**src/rtl/eggtimer_pkg.sv**
```systemverilog
// Shared types, field widths and the binary-to-BCD helper for the egg-timer
// timekeeping datapath.
package eggtimer_pkg;

  typedef enum logic [1:0] {
    IDLE    = 2'd0,
    RUNNING = 2'd1,
    EXPIRED = 2'd2
  } state_t;

  localparam int SEC_MAX = 59;
  localparam int SEC_W   = 6;
  localparam int MIN_W   = 7;
  localparam int BCD_W   = 4;

  // Split a binary value in 0..99 into {tens, ones} BCD digits.
  function automatic logic [2*BCD_W-1:0] to_bcd(input logic [MIN_W-1:0] v);
    return {BCD_W'(v / MIN_W'(10)), BCD_W'(v % MIN_W'(10))};
  endfunction

endpackage

```
**src/rtl/eggtimer_tick_gen.sv**
```systemverilog
// One-second prescaler: counts clk cycles while enabled and emits a
// single-cycle tick on the last count of each second.
module eggtimer_tick_gen #(
  parameter int TICK_DIV = 100000000
) (
  input  logic clk,
  input  logic rst,
  input  logic clr,
  input  logic en,
  output logic tick
);

  localparam int CW = (TICK_DIV > 1) ? $clog2(TICK_DIV) : 1;
  localparam logic [CW-1:0] LAST = CW'(TICK_DIV - 1);

  logic [CW-1:0] count;

  // Clear wins over counting; a disabled prescaler holds its sub-second phase.
  always_ff @(posedge clk or posedge rst) begin
    if (rst) begin
      count <= '0;
    end else if (clr) begin
      count <= '0;
    end else if (en) begin
      if (count == LAST) count <= '0;
      else               count <= count + CW'(1);
    end
  end

  // A clear in the same cycle suppresses the tick so load/start beat a due decrement.
  assign tick = en & ~clr & (count == LAST);

endmodule

```
**src/rtl/eggtimer_counter.sv**
```systemverilog
// mm:ss countdown register with its run/pause/expire state machine, status
// flags back to the controller and BCD digits for the display.
module eggtimer_counter
  import eggtimer_pkg::*;
#(
  parameter int TICK_DIV = 100000000,
  parameter int MAX_MIN  = 99
) (
  input  logic       clk,
  input  logic       rst,
  input  logic       load,
  input  logic       start,
  input  logic       countdown,
  input  logic [6:0] min_in,
  input  logic [5:0] sec_in,
  output logic       zero,
  output logic       endd,
  output logic       done,
  output logic       expired,
  output logic [3:0] min_tens,
  output logic [3:0] min_ones,
  output logic [3:0] sec_tens,
  output logic [3:0] sec_ones
);

  localparam logic [MIN_W-1:0] MAX_MIN_L = MIN_W'(MAX_MIN);
  localparam logic [SEC_W-1:0] SEC_MAX_L = SEC_W'(SEC_MAX);

  state_t           state;
  logic [MIN_W-1:0] min_q;
  logic [SEC_W-1:0] sec_q;
  logic [MIN_W-1:0] min_load;
  logic [SEC_W-1:0] sec_load;
  logic             tick;
  logic             pre_en;
  logic             pre_clr;
  logic             last_tick;
  logic [7:0]       min_bcd;
  logic [7:0]       sec_bcd;

  assign pre_en  = countdown & (state == RUNNING);
  assign pre_clr = load | start;

  eggtimer_tick_gen #(
    .TICK_DIV (TICK_DIV)
  ) u_tick_gen (
    .clk  (clk),
    .rst  (rst),
    .clr  (pre_clr),
    .en   (pre_en),
    .tick (tick)
  );

  assign min_load  = (min_in > MAX_MIN_L) ? MAX_MIN_L : min_in;
  assign sec_load  = (sec_in > SEC_MAX_L) ? SEC_MAX_L : sec_in;

  assign zero      = (sec_q == '0);
  assign endd      = (min_q == '0);
  assign last_tick = tick & endd & (sec_q == SEC_W'(1));

  // Time register: preset on load, otherwise step down one second per tick.
  always_ff @(posedge clk or posedge rst) begin
    if (rst) begin
      min_q <= '0;
      sec_q <= '0;
    end else if (load) begin
      min_q <= min_load;
      sec_q <= sec_load;
    end else if (tick) begin
      if (sec_q != '0) begin
        sec_q <= sec_q - SEC_W'(1);
      end else if (min_q != '0) begin
        min_q <= min_q - MIN_W'(1);
        sec_q <= SEC_MAX_L;
      end
    end
  end

  // Run/pause/expire control with registered done pulse and expired level.
  always_ff @(posedge clk or posedge rst) begin
    if (rst) begin
      state   <= IDLE;
      done    <= 1'b0;
      expired <= 1'b0;
    end else begin
      done <= 1'b0;
      if (load) begin
        state   <= IDLE;
        expired <= 1'b0;
      end else begin
        case (state)
          IDLE: begin
            if (countdown && !(zero && endd)) state <= RUNNING;
          end
          RUNNING: begin
            if (last_tick) begin
              state   <= EXPIRED;
              done    <= 1'b1;
              expired <= 1'b1;
            end else if (!countdown) begin
              state <= IDLE;
            end
          end
          EXPIRED: begin
            state <= EXPIRED;
          end
          default: begin
            state   <= IDLE;
            expired <= 1'b0;
          end
        endcase
      end
    end
  end

  assign min_bcd  = to_bcd(min_q);
  assign sec_bcd  = to_bcd({1'b0, sec_q});
  assign min_tens = min_bcd[7:4];
  assign min_ones = min_bcd[3:0];
  assign sec_tens = sec_bcd[7:4];
  assign sec_ones = sec_bcd[3:0];

endmodule

```
**config.mk**
```make
export PLATFORM = asap7
export DESIGN_NAME = eggtimer_counter
export DESIGN_NICKNAME = d
export VERILOG_FILES = /design/src/rtl/eggtimer_pkg.sv /design/src/rtl/eggtimer_tick_gen.sv /design/src/rtl/eggtimer_counter.sv
export SDC_FILE = /design/constraint.sdc
export NUM_CORES = 1
export LEC_CHECK = 0
export BUFFER_PORTS_ARGS = -buffer_cell BUFx2_ASAP7_75t_R
export CAP_MARGIN = 20
export CORE_ASPECT_RATIO = 1.25
export CORE_UTILIZATION = 60
export CORNER = WC
export DETAILED_ROUTE_END_ITERATION = 7
export PLACE_DENSITY = 0.82
export SLEW_MARGIN = 5
export SYNTH_ARGS = -nofsm -noshare
export SYNTH_HDL_FRONTEND = slang
export SYNTH_SLANG_ARGS = --single-unit
export TNS_END_PERCENT = 20
```
**constraint.sdc**
```tcl
# times in ps, capacitances in fF
create_clock -name clk -period 680 [get_ports clk]
set_clock_uncertainty 10 [all_clocks]
set_input_delay 68 -clock clk [delete_from_list [all_inputs] [get_ports clk]]
set_output_delay 68 -clock clk [all_outputs]
set_load 2 [all_outputs]
```
# Word level (Yosys, flattened, before mapping)
# Index checks and enable logic that the tools add are counted.
# totals
reg_bits	44
in_bits	18
out_inout_bits	20
elab_cells	72
# op_classes
n_addsub	3
div	4
magnitude_cmp	2
n_eq_ne	9
muxes	24
n_bitwise	7
reduce_logical	17
# op_table
cell	count
$mux W27	3
$mux W7	5
$mux W6	5
$add A27 B1 Y27 const B	1
$eq A27 B27 Y1 const B	1
$mux W2	4
$div A6 B4 Y7 const B	1
$div A7 B4 Y7 const B	1
$gt A7 B7 Y1 const B	1
$logic_not A7 Y1	1
$mod A6 B4 Y7 const B	1
$mod A7 B4 Y7 const B	1
$reduce_bool A7 Y1	1
$sub A7 B1 Y7 const B	1
$eq A6 B1 Y1 const B	1
$gt A6 B6 Y1 const B	1
$logic_not A6 Y1	1
$ne A3 B3 Y1 const B	2
$pmux W2 S3	1
$reduce_and A2 Y1	3
$reduce_bool A2 Y1	3
$reduce_bool A6 Y1	1
$sub A6 B1 Y6 const B	1
$and A1 B1 Y1	5
15 further kinds	20

# Depth between registers and ports, before layout
# Gate-level depths: netlist (run 1).
# depth
depth_word	9
ltp_mapped	10
depth_no_buf	7

# Cells and area by module
# From an unflattened synthesis (run 1), not the netlist that was laid out.
# unflattened
hier_cells	391
hier_area_um2	51.045
# modules_own_cells
module	instances	cells_each	area_per_inst_um2	seq_area_each_um2
eggtimer_counter	1	232	27.600	6.444
eggtimer_tick_gen	1	159	23.445	10.235

# Least setup slack after synthesis (run 1)
# OpenSTA, ideal clock, no wires.
# synth_path
path_kind	register -> register
start	reg u_tick_gen.count[10]
end	reg u_tick_gen.count[25]
setup_time_ps	34.0
t_arrival_ps	513.7
t_required_ps	636.0
setup_slack_ps	122.4
path_stages_with_launch	7
path_buffers	0
period_less_slack_ps	557.6
path_cell_list	DFFASRHQNx1 > OR5x1 > OR4x1 > OR5x2 > OR4x1 > XOR2x2 > AND2x2
# synth_via
elab_chain_len	4
elab_cells_between_ends	5
cone_classes	1 x add/sub; 1 x eq/ne; 3 x mux
# synth_lines
element	line_no	rtl
from (decl)	eggtimer_tick_gen.sv:16	logic [CW-1:0] count;
from (signal assigned)	eggtimer_tick_gen.sv:26	else count <= count + CW'(1);
$add A27 B1 Y27 / $eq A27 B27 Y1 (equally long branches)	eggtimer_tick_gen.sv:26, eggtimer_tick_gen.sv:25	
$mux W27 (*)	eggtimer_tick_gen.sv:25	if (count == LAST) count <= '0;
$mux W27 (*)	eggtimer_tick_gen.sv:24	end else if (en) begin
$mux W27 (*)	eggtimer_tick_gen.sv:22	end else if (clr) begin
# Mark *: on every way between the ends. The rest lies on a longest branch, timed or not. The select of a mux whose other input is x is not followed.
# A chain may end at the register's enable or synchronous reset.

# Final worst setup path (run 1)
# layout_path
start	reg min_q[4]
end	out min_tens[0]
# layout_via
elab_chain_len	1
# layout_lines
element	line_no	rtl
from (decl)	eggtimer_counter.sv:30	logic [MIN_W-1:0] min_q;
from (signal assigned)	eggtimer_counter.sv:67	min_q <= min_load;
from (signal assigned)	eggtimer_counter.sv:73	min_q <= min_q - MIN_W'(1);
$div A7 B4 Y7	eggtimer_pkg.sv:18	return {BCD_W'(v / MIN_W'(10)), BCD_W'(v % MIN_W'(10))};
to (decl)	eggtimer_counter.sv:20	output logic [3:0] min_tens,
# Every way passes these cells.

==> results.json, run 1 <==
{
  "status": "finished clean",
  "synth_top_area_share_pct": 33.2,
  "vias": 3867,
  "diodes": 0,
  "area_delta_synth_final_pct": 11.0,
  "drive_gt1_share_pct": 31.3,
  "critPathArrivalTime_ps": 554,
  "clk-insertion-delay-late_ps": 82,
  "power-per-cell-area_nw_per_um2": 2150,
  "finalNonFillerCells": 525,
  "slowest_delay_ps": 180,
  "worstPathBufferInverterCount": 2,
  "synth_ff_type": "DFFASRHQNx1",
  "final_hold_viol_count": 0,
  "synthXorXnorAreaFrac_pct": 6.10,
  "synth_comb_area_leader": "simple AND/OR/NAND/NOR gates",
  "htree_levels": 2,
  "p_leak_nw": 540,
  "clock_sinks": 44,
  "maxCapViolCount": 0,
  "first_global_vias": 3563,
  "final_common_cell": "BUFx2",
  "ant_nets": 0,
  "setup_viol": 0,
  "worst_pin_slew_ps": 209,
  "period_share_pct": 93.0,
  "worstHoldEndpoint": "min_q[6]",
  "synth_seq_cells": 44,
  "core_area_um2": 80.9,
  "holdCritPathClass": "in2reg",
  "die_y_um": 12.2,
  "regToRegEndpoint": "u_tick_gen.count[25]",
  "start_kind": "flip-flop",
  "clock_path_buffers": 2,
  "relSlewSlack_pct": 34.6,
  "holdPathStages": 2,
  "grt_use_total_pct": 9.31,
  "drc": 0,
  "cpMaxStageDelayCell": "DFFASRHQNx1",
  "period_minus_slack_ps": 632,
  "end_kind": "output pin",
  "min_from": "min_in[6]",
  "setup_tns_ps": 0,
  "drtIter0Drc": 91,
  "fmax_mhz": 1580,
  "dp.cells": 515,
  "clk_pin_slew_ps": 64,
  "grt_pass1_wl_mm": 1.57,
  "worst_r2r_path_depth": 6,
  "syn_area_per_cell_um2": 0.130,
  "path_cells": "INVx1 -> AND2x2 -> OAI21x1 -> AO32x1 -> AO221x1 -> BUFx2",
  "avgRoutedWirePerCell_um": 1.76,
  "vdd_drop_max_uv": 913,
  "required_ps": 602,
  "r2r_slack_ps": 93,
  "avgViaCountPerCell": 7.37,
  "grt-ovfl-total": 0,
  "path_delay_family": "flip-flops",
  "routed_wl_um": 925,
  "synth_cell_types": 42,
  "portBuffers": 36,
  "layout_common_cells": "BUFx2, DFFASRHQNx1, TIEHIx1",
  "die_width_um": 10.2,
  "fill_cells": 443,
  "synthTopCellsByArea": "DFFASRHQNx1, BUFx2, AND2x2",
  "start_util_pct": 62.0,
  "ys_warn_count": 1,
  "post_cts_resized": 0,
  "cts_tree": "done",
  "gp_congestion": 0.562,
  "boundaryPins": 38,
  "syn_area_um2": 50.2,
  "yosysSeqAreaShare_pct": 33.2,
  "synth_cells": 387,
  "hold_ws_ps": 4.49,
  "dp_hpwl_um": 706,
  "timing.rr.start": "u_tick_gen.count[10]",
  "die-area_um2": 124,
  "synth-simple-area-share_pct": 30.6,
  "slew_viol_final": 0,
  "yosysTopAreaCell": "DFFASRHQNx1",
  "synth_adder_area_share_pct": 0.785,
  "path_max_fanout": 16,
  "async_reset_ff_share_pct": 100,
  "rows": 37,
  "fin_nets": 468,
  "rsz0062_at_grt": "no",
  "grt_max_degree": 29,
  "numCtsBuffers": 5,
  "drt_first_pass_iters": 4,
  "cts_root_buf": "BUFx2",
  "criticalPathCategory": "reg2out",
  "synth_compound_area_share_pct": 21.3
}
## stage by stage
| stage | util, % | setup WS (ps) | power (mW) | instance area (um^2) |
|---|---|---|---|---|
| after global routing | 68.8 | 24.8 | 0.124 | 55.7 |
| final | 68.8 | 47.9 | 0.120 | 55.7 |
| after floorplan | - | 122 | 0.0851 | 52.1 |
| after CTS | 68.7 | 47.2 | 0.120 | 55.6 |
| after detailed placement | 67.9 | 105 | 0.0926 | 54.9 |
| after global placement | 67.9 | 111 | 0.0923 | 54.9 |
## final cells by class
type / instances / area [um^2] / share of cell area [%]
Clock buffer: 7 / 0.510 / 0.916
Timing Repair Buffer: 48 / 3.50 / 6.28
Sequential cell: 44 / 16.7 / 30.0
Tie cell: 45 / 1.97 / 3.53
Multi-Input combinational cell: 277 / 29.5 / 52.9
Clock inverter: 1 / 0.102 / 0.183
Inverter: 29 / 1.28 / 2.30
Tap cell: 74 / 2.16 / 3.88
## metal layers
layer	GRT usage [%]	vias to the layer above	share of wire, %	wire length [um]
M3	20.4	258	55	507
M2	20.6	2108	33	304
M4	1.78	26	9.4	87
M6	0	0	0	0
M7	0	-	0	0
M1	-	1475	-	-
M5	2.38	0	2.7	25
## power by group
group	internal, mW	switching, mW
Clock	0.00894	0.0188
Combinational	0.0227	0.0257
Sequential	0.0391	0.00373
Total	0.0708	0.0482
## worst max path at each step
| stage | start | endpoint | slack (ps) | cells past startpoint |
|---|---|---|---|---|
| 2_1_floorplan | u_tick_gen.count[10] | u_tick_gen.count[25] | 122 | 6 |
| 3_3_place_gp | u_tick_gen.count[10] | u_tick_gen.count[25] | 111 | 6 |
| 3_5_place_dp | u_tick_gen.count[10] | u_tick_gen.count[25] | 105 | 6 |
| 4_1_cts | min_q[4] | min_ones[3] | 47 | 6 |
| 5_1_grt | min_q[4] | min_ones[3] | 25 | 6 |
| 6_report | min_q[4] | min_tens[0] | 48 | 6 |
## logic make-up after synthesis
kind of cell	after synthesis
simple gates	162
compound gates	93
buf+inv	64
flops	44
xor+xnor	19
fa+ha+maj	3
other cells	2
## state kept, by name, indices dropped and copies added, names as in the netlist
register	count
done	1
expired	1
min_q	7
sec_q	6
state	2
u_tick_gen.count	27
## timing repair
| action | CTS | global route |
|---|---|---|
| hold buffers | 1 | 1 |
| endpoints found under the hold margin | 1 | 1 |
| setup buffers | 0 | 0 |
## Yosys cell counts, types with 3 or more instances
cell         instances
AO22x1               3
NOR2x1              15
AND3x1              26
AO221x1              4
XOR2x2              10
INVx1               29
BUFx2               32
AO21x1              20
AND5x1               7
OA21x2              11
MAJx2                3
OR5x1                3
AOI21x1              8
DFFASRHQNx1         44
OA211x2              6
OR3x1               22
AO32x1              16
OAI22x1              5
XNOR2x2              8
OR4x1               12
OR2x2                8
OAI21x1             13
NAND2x1             22
AND4x1               8
AND2x2              26
No activity file was read; power rests on OpenSTA's default activity.
==> run 2: changes to the inputs <==
==> constraint.sdc (replaced) <==
# times in ps, capacitances in fF
create_clock -name clk -period 680 [get_ports clk]
set_clock_uncertainty 10 [all_clocks]
set_input_delay 204 -clock clk [delete_from_list [all_inputs] [get_ports clk]]
set_output_delay 204 -clock clk [all_outputs]
set_load 2 [all_outputs]
==> run 2 against run 1 <==
Via count is 2.1% higher; total power is 10% higher; critical path type unchanged; first-iteration DRC count is 26% lower; fmax is 6.2% lower; highest routed layer unchanged; sequential share of layout area is 1.5 points lower.
==> results.json, run 2 (synthesis results as in run 1) <==
{
  "status": "finished clean",
  "dp_hpwl_um": 726,
  "start_util_pct": 62.0,
  "timing.rr.start": "u_tick_gen.count[10]",
  "path_cells": "BUFx6f -> OR3x1 -> OA21x2 -> AO21x1 -> AO32x1 -> AO21x1 -> BUFx3",
  "layout_common_cells": "BUFx2, DFFASRHQNx1, TIEHIx1",
  "hold_ws_ps": 78.7,
  "top_register": "u_tick_gen.count",
  "path_max_fanout": 6,
  "rows": 37,
  "die-area_um2": 124,
  "numCtsBuffers": 5,
  "end_kind": "output pin",
  "regToRegEndpoint": "u_tick_gen.count[25]",
  "relSlewSlack_pct": 47.9,
  "r2r_slack_ps": 91,
  "start_kind": "flip-flop",
  "seqCellArea_um2": 16.7,
  "gp_congestion": 0.573,
  "drtIter0Drc": 67,
  "design_area_um2": 58.6,
  "diodes": 0,
  "path_delay_family": "compound AO/OA/AOI/OAI gates",
  "critPathArrivalTime_ps": 460,
  "period_share_pct": 99.0,
  "routed_wl_um": 994,
  "worstPathBufferInverterCount": 2,
  "ant_nets": 0,
  "holdPathStages": 1,
  "clock_sinks": 44,
  "period_minus_slack_ps": 674,
  "final_common_cell": "BUFx2",
  "cts_tree": "done",
  "drc": 0,
  "slew_viol_final": 0,
  "htree_levels": 2,
  "cpMaxStageDelayCell": "DFFASRHQNx1",
  "fill_cells": 438,
  "fmax_mhz": 1480,
  "holdCritPathClass": "reg2reg",
  "core_area_um2": 80.9,
  "portBuffers": 36,
  "area_delta_synth_final_pct": 16.9,
  "worst_pin_slew_ps": 167,
  "grt_pass1_wl_mm": 1.63,
  "clock_path_buffers": 2,
  "dpl_cell_area_um2": 55.5,
  "power-per-cell-area_nw_per_um2": 2250,
  "vias": 3948,
  "multi_input_area_um2": 29.7,
  "p_leak_nw": 597,
  "worstHoldEndpoint": "u_tick_gen.count[16]",
  "maxCapViolCount": 0,
  "crit_top_cell": "AO21x1",
  "boundaryPins": 38,
  "largest_registers": "u_tick_gen.count (27), min_q (7), sec_q (6)",
  "clk-insertion-delay-late_ps": 85,
  "vdd_drop_max_uv": 789,
  "final_hold_viol_count": 0,
  "die_y_um": 12.2,
  "slowest_delay_ps": 114,
  "drt_first_pass_iters": 3,
  "min_from": "u_tick_gen.count[16]",
  "avgRoutedWirePerCell_um": 1.80,
  "first_global_vias": 3679,
  "clk_pin_slew_ps": 62,
  "grt-ovfl-total": 0,
  "fin_nets": 494,
  "worst_r2r_path_depth": 6,
  "rsz0062_at_grt": "yes",
  "criticalPathCategory": "reg2out",
  "drive_gt1_share_pct": 37.1,
  "setup_viol": 0,
  "cp_num_cells": 7,
  "cts_root_buf": "BUFx2",
  "die_width_um": 10.2,
  "required_ps": 466,
  "largest_reg_flops": 27,
  "cts_hold_buffers": 0,
  "grt_max_degree": 26,
  "avgViaCountPerCell": 7.17,
  "grt_use_total_pct": 9.88
}
[run 2: cell count changes in the layout (fill, tap and decap cells not counted), moves of 5 or more]
cell and change:
BUFx2 +6, BUFx3 +13, INVx1 -5, BUFx6f +6
INVx2 +5
[run 2: per-stage QoR]
step	worst slack (ps)	setup TNS (ps)	util [%]	cells	power [mW]
floorplan	77.2	0	-	430	0.0851
global placement	76.5	0	68.6	523	0.0933
detailed placement	73.0	0	68.6	523	0.0938
CTS	-1.46	-1.46	71.0	542	0.128
global route	-7.45	-19.2	72.5	551	0.137
finish	6.47	0	72.5	551	0.132
[run 2: area by class of cell]
type,count,area share [%]
clock buffers,7,1.09
clock inverters,1,0.124
inverters,29,2.31
multi-input cells,277,50.7
flip-flops and latches,44,28.4
well taps,74,3.68
tie cells,45,3.36
repair buffers,74,10.3
[run 2: per-layer routing]
metal	routed length [um]	global-route usage (%)
M3	551	21.8
M5	26	2.65
M2	318	21.0
M6	0	0
M4	96	2.35
M7	0	0
[run 2: what timing repair did]
action                                 in CTS  in global routing
resized for setup                          11                 19
setup buffers                              11                  9
pin swaps                                   1                  5
setup endpoints to repair                   8                  8
endpoints found under the hold margin       0                  0
cloned                                      0                  0
[run 2: worst max-delay path by stage]
stage	slack (ps)	to	start
finish	6	min_ones[1]	min_q[4]
detailed placement	73	min_q[4]	countdown
global placement	77	u_tick_gen.count[25]	countdown
CTS	-1	sec_ones[1]	sec_q[2]
global route	-7	min_ones[1]	min_q[4]
floorplan	77	sec_ones[1]	sec_q[3]
[run 2: power breakdown]
part           internal (mW)  leakage, nW  switching, mW
sequential            0.0391         87.2        0.00262
combinational         0.0285          499         0.0292
clock                 0.0124         11.0         0.0195
total                 0.0800          597         0.0513
==> run 3: changes to the inputs <==
--- a/config.mk
+++ b/config.mk
@@ -5,13 +5,13 @@
 export SDC_FILE = /design/constraint.sdc
 export NUM_CORES = 1
 export LEC_CHECK = 0
-export BUFFER_PORTS_ARGS = -buffer_cell BUFx2_ASAP7_75t_R
 export CAP_MARGIN = 20
 export CORE_ASPECT_RATIO = 1.25
 export CORE_UTILIZATION = 60
 export CORNER = WC
 export DETAILED_ROUTE_END_ITERATION = 7
-export PLACE_DENSITY = 0.82
+export DONT_BUFFER_PORTS = 1
+export PLACE_DENSITY = 0.78
 export SLEW_MARGIN = 5
 export SYNTH_ARGS = -nofsm -noshare
 export SYNTH_HDL_FRONTEND = slang
==> run 3 against run 2 <==
Die area stayed put; critical path depth is 1 lower; total power is 11% lower; register-to-register slack worse by 9 ps; sequential power hardly changed; via count is 4.6% lower; worst hold slack better by 5.2 ps; cell count is 9.4% lower; clock power is 5% lower; setup slack better by 5.6 ps; sequential share of layout area is 2.4 points higher.
==> results.json, run 3 (synthesis results as in run 1) <==
{
  "drive_gt1_share_pct": 27.3,
  "maxCapViolCount": 0,
  "required_ps": 466,
  "m3_length_um": 510,
  "drtIter0Drc": 140,
  "grt-ovfl-total": 0,
  "core_area_um2": 80.9,
  "fill_cells": 464,
  "period_share_pct": 98.2,
  "rows": 37,
  "cts_root_buf": "BUFx2",
  "worst_r2r_path_depth": 6,
  "setup_tns_ps": 0,
  "numCtsBuffers": 5,
  "start_kind": "flip-flop",
  "p_leak_nw": 516,
  "slew_viol_final": 0,
  "clock_sinks": 44,
  "htree_levels": 2,
  "drc": 0,
  "critPathArrivalTime_ps": 454,
  "fin_util_pct": 66.8,
  "finalNonFillerCells": 499,
  "worstHoldEndpoint": "u_tick_gen.count[16]",
  "rsz0062_at_grt": "yes",
  "fin_nets": 442,
  "final_hold_viol_count": 0,
  "path_max_fanout": 7,
  "ant_nets": 0,
  "portBuffers": 0,
  "worst_pin_slew_ps": 212,
  "first_global_vias": 3489,
  "wl_m2_um": 302,
  "avgRoutedWirePerCell_um": 1.88,
  "largest_registers": "u_tick_gen.count (27), min_q (7), sec_q (6)",
  "diodes": 0,
  "timing.rr.start": "u_tick_gen.count[10]",
  "clk_pin_slew_ps": 58,
  "relSlewSlack_pct": 33.9,
  "grt_pass1_wl_mm": 1.58,
  "start_util_pct": 62.0,
  "holdPathStages": 1,
  "vdd_drop_max_uv": 817,
  "holdCritPathClass": "reg2reg",
  "r2r_slack_ps": 82,
  "wl_m4_um": 94,
  "setup_viol": 0,
  "gp_congestion": 0.559,
  "cts_hold_buffers": 0,
  "cts_tree": "done",
  "grt_max_degree": 33,
  "clock_path_buffers": 2,
  "clk-insertion-delay-late_ps": 82,
  "vias": 3767,
  "area_delta_synth_final_pct": 7.73,
  "largest_reg_flops": 27,
  "die_width_um": 10.2,
  "avgViaCountPerCell": 7.55,
  "layout_common_cells": "DFFASRHQNx1, TIEHIx1, INVx1",
  "criticalPathCategory": "reg2out",
  "period_minus_slack_ps": 668,
  "boundaryPins": 38,
  "dp_hpwl_um": 711,
  "regToRegEndpoint": "u_tick_gen.count[25]",
  "fmax_mhz": 1500,
  "status": "finished clean",
  "drt_first_pass_iters": 3,
  "die_y_um": 12.2,
  "min_from": "u_tick_gen.count[16]",
  "end_kind": "output pin",
  "die-area_um2": 124,
  "routed_wl_um": 937,
  "power-per-cell-area_nw_per_um2": 2180,
  "dp.cells": 482,
  "top_register": "u_tick_gen.count",
  "grt_use_total_pct": 9.54
}
## run 3: layout make-up
| cell class | count | area, um^2 | area share, % |
|---|---|---|---|
| clock buffers | 7 | 0.612 | 1.13 |
| clock inverters | 1 | 0.0875 | 0.162 |
| inverters | 29 | 1.30 | 2.40 |
| multi-input cells | 277 | 29.5 | 54.5 |
| flip-flops and latches | 44 | 16.7 | 30.9 |
| well taps | 74 | 2.16 | 3.99 |
| tie cells | 45 | 1.97 | 3.64 |
| repair buffers | 22 | 1.76 | 3.26 |
## run 3: worst max-delay path by stage
stage / startpoint / endpoint / slack (ps) / cells past startpoint
finish: min_q[5] / min_ones[1] / 12 / 6
global route: min_q[5] / min_ones[1] / -3 / 6
floorplan: sec_q[3] / sec_ones[1] / 77 / 7
global placement: min_q[5] / min_ones[1] / 52 / 6
CTS: min_q[1] / min_ones[1] / 2 / 5
detailed placement: min_q[5] / min_ones[1] / 43 / 6
## run 3: through the flow
step	hold WS (ps)	power, mW	worst slack (ps)	instance area (um^2)
2_1_floorplan	77.2	0.0851	77.2	52.1
3_3_place_gp	84.2	0.0866	51.7	52.5
3_5_place_dp	87.2	0.0870	43.4	52.5
4_1_cts	85.1	0.118	1.87	53.8
5_1_grt	83.1	0.123	-3.42	54.0
6_report	83.9	0.118	12.1	54.0
## run 3: critical path: stages, from the launching register on
cell and delay (ps):
DFFASRHQNx1 106, BUFx2 54, NAND2x1 55, OA33x2 55
OAI21x1 16, AO32x1 45, AO21x1 43
## run 3: power breakdown
group	leakage (nW)	switching [mW]	internal [mW]	total (mW)
combinational	419	0.0253	0.0200	0.0458
clock	10.4	0.0186	0.0115	0.0301
sequential	87.2	0.00282	0.0391	0.0420
total	516	0.0467	0.0707	0.118
## run 3: per-layer routing
metal / global-route usage, % / part of all wire (%) / vias to the layer above
M1: - / - / 1421
M2: 20.6 / 32 / 2101
M3: 21.3 / 54 / 221
M4: 2.05 / 10 / 24
M5: 2.22 / 3.1 / 0
M6: 0 / 0 / 0
M7: 0 / 0 / -
## run 3: what timing repair did
| action | in CTS | in global routing |
|---|---|---|
| endpoints found under the setup margin | 4 | 5 |
| resized for setup | 0 | 3 |
| pin swaps | 0 | 1 |
| setup buffers | 7 | 2 |
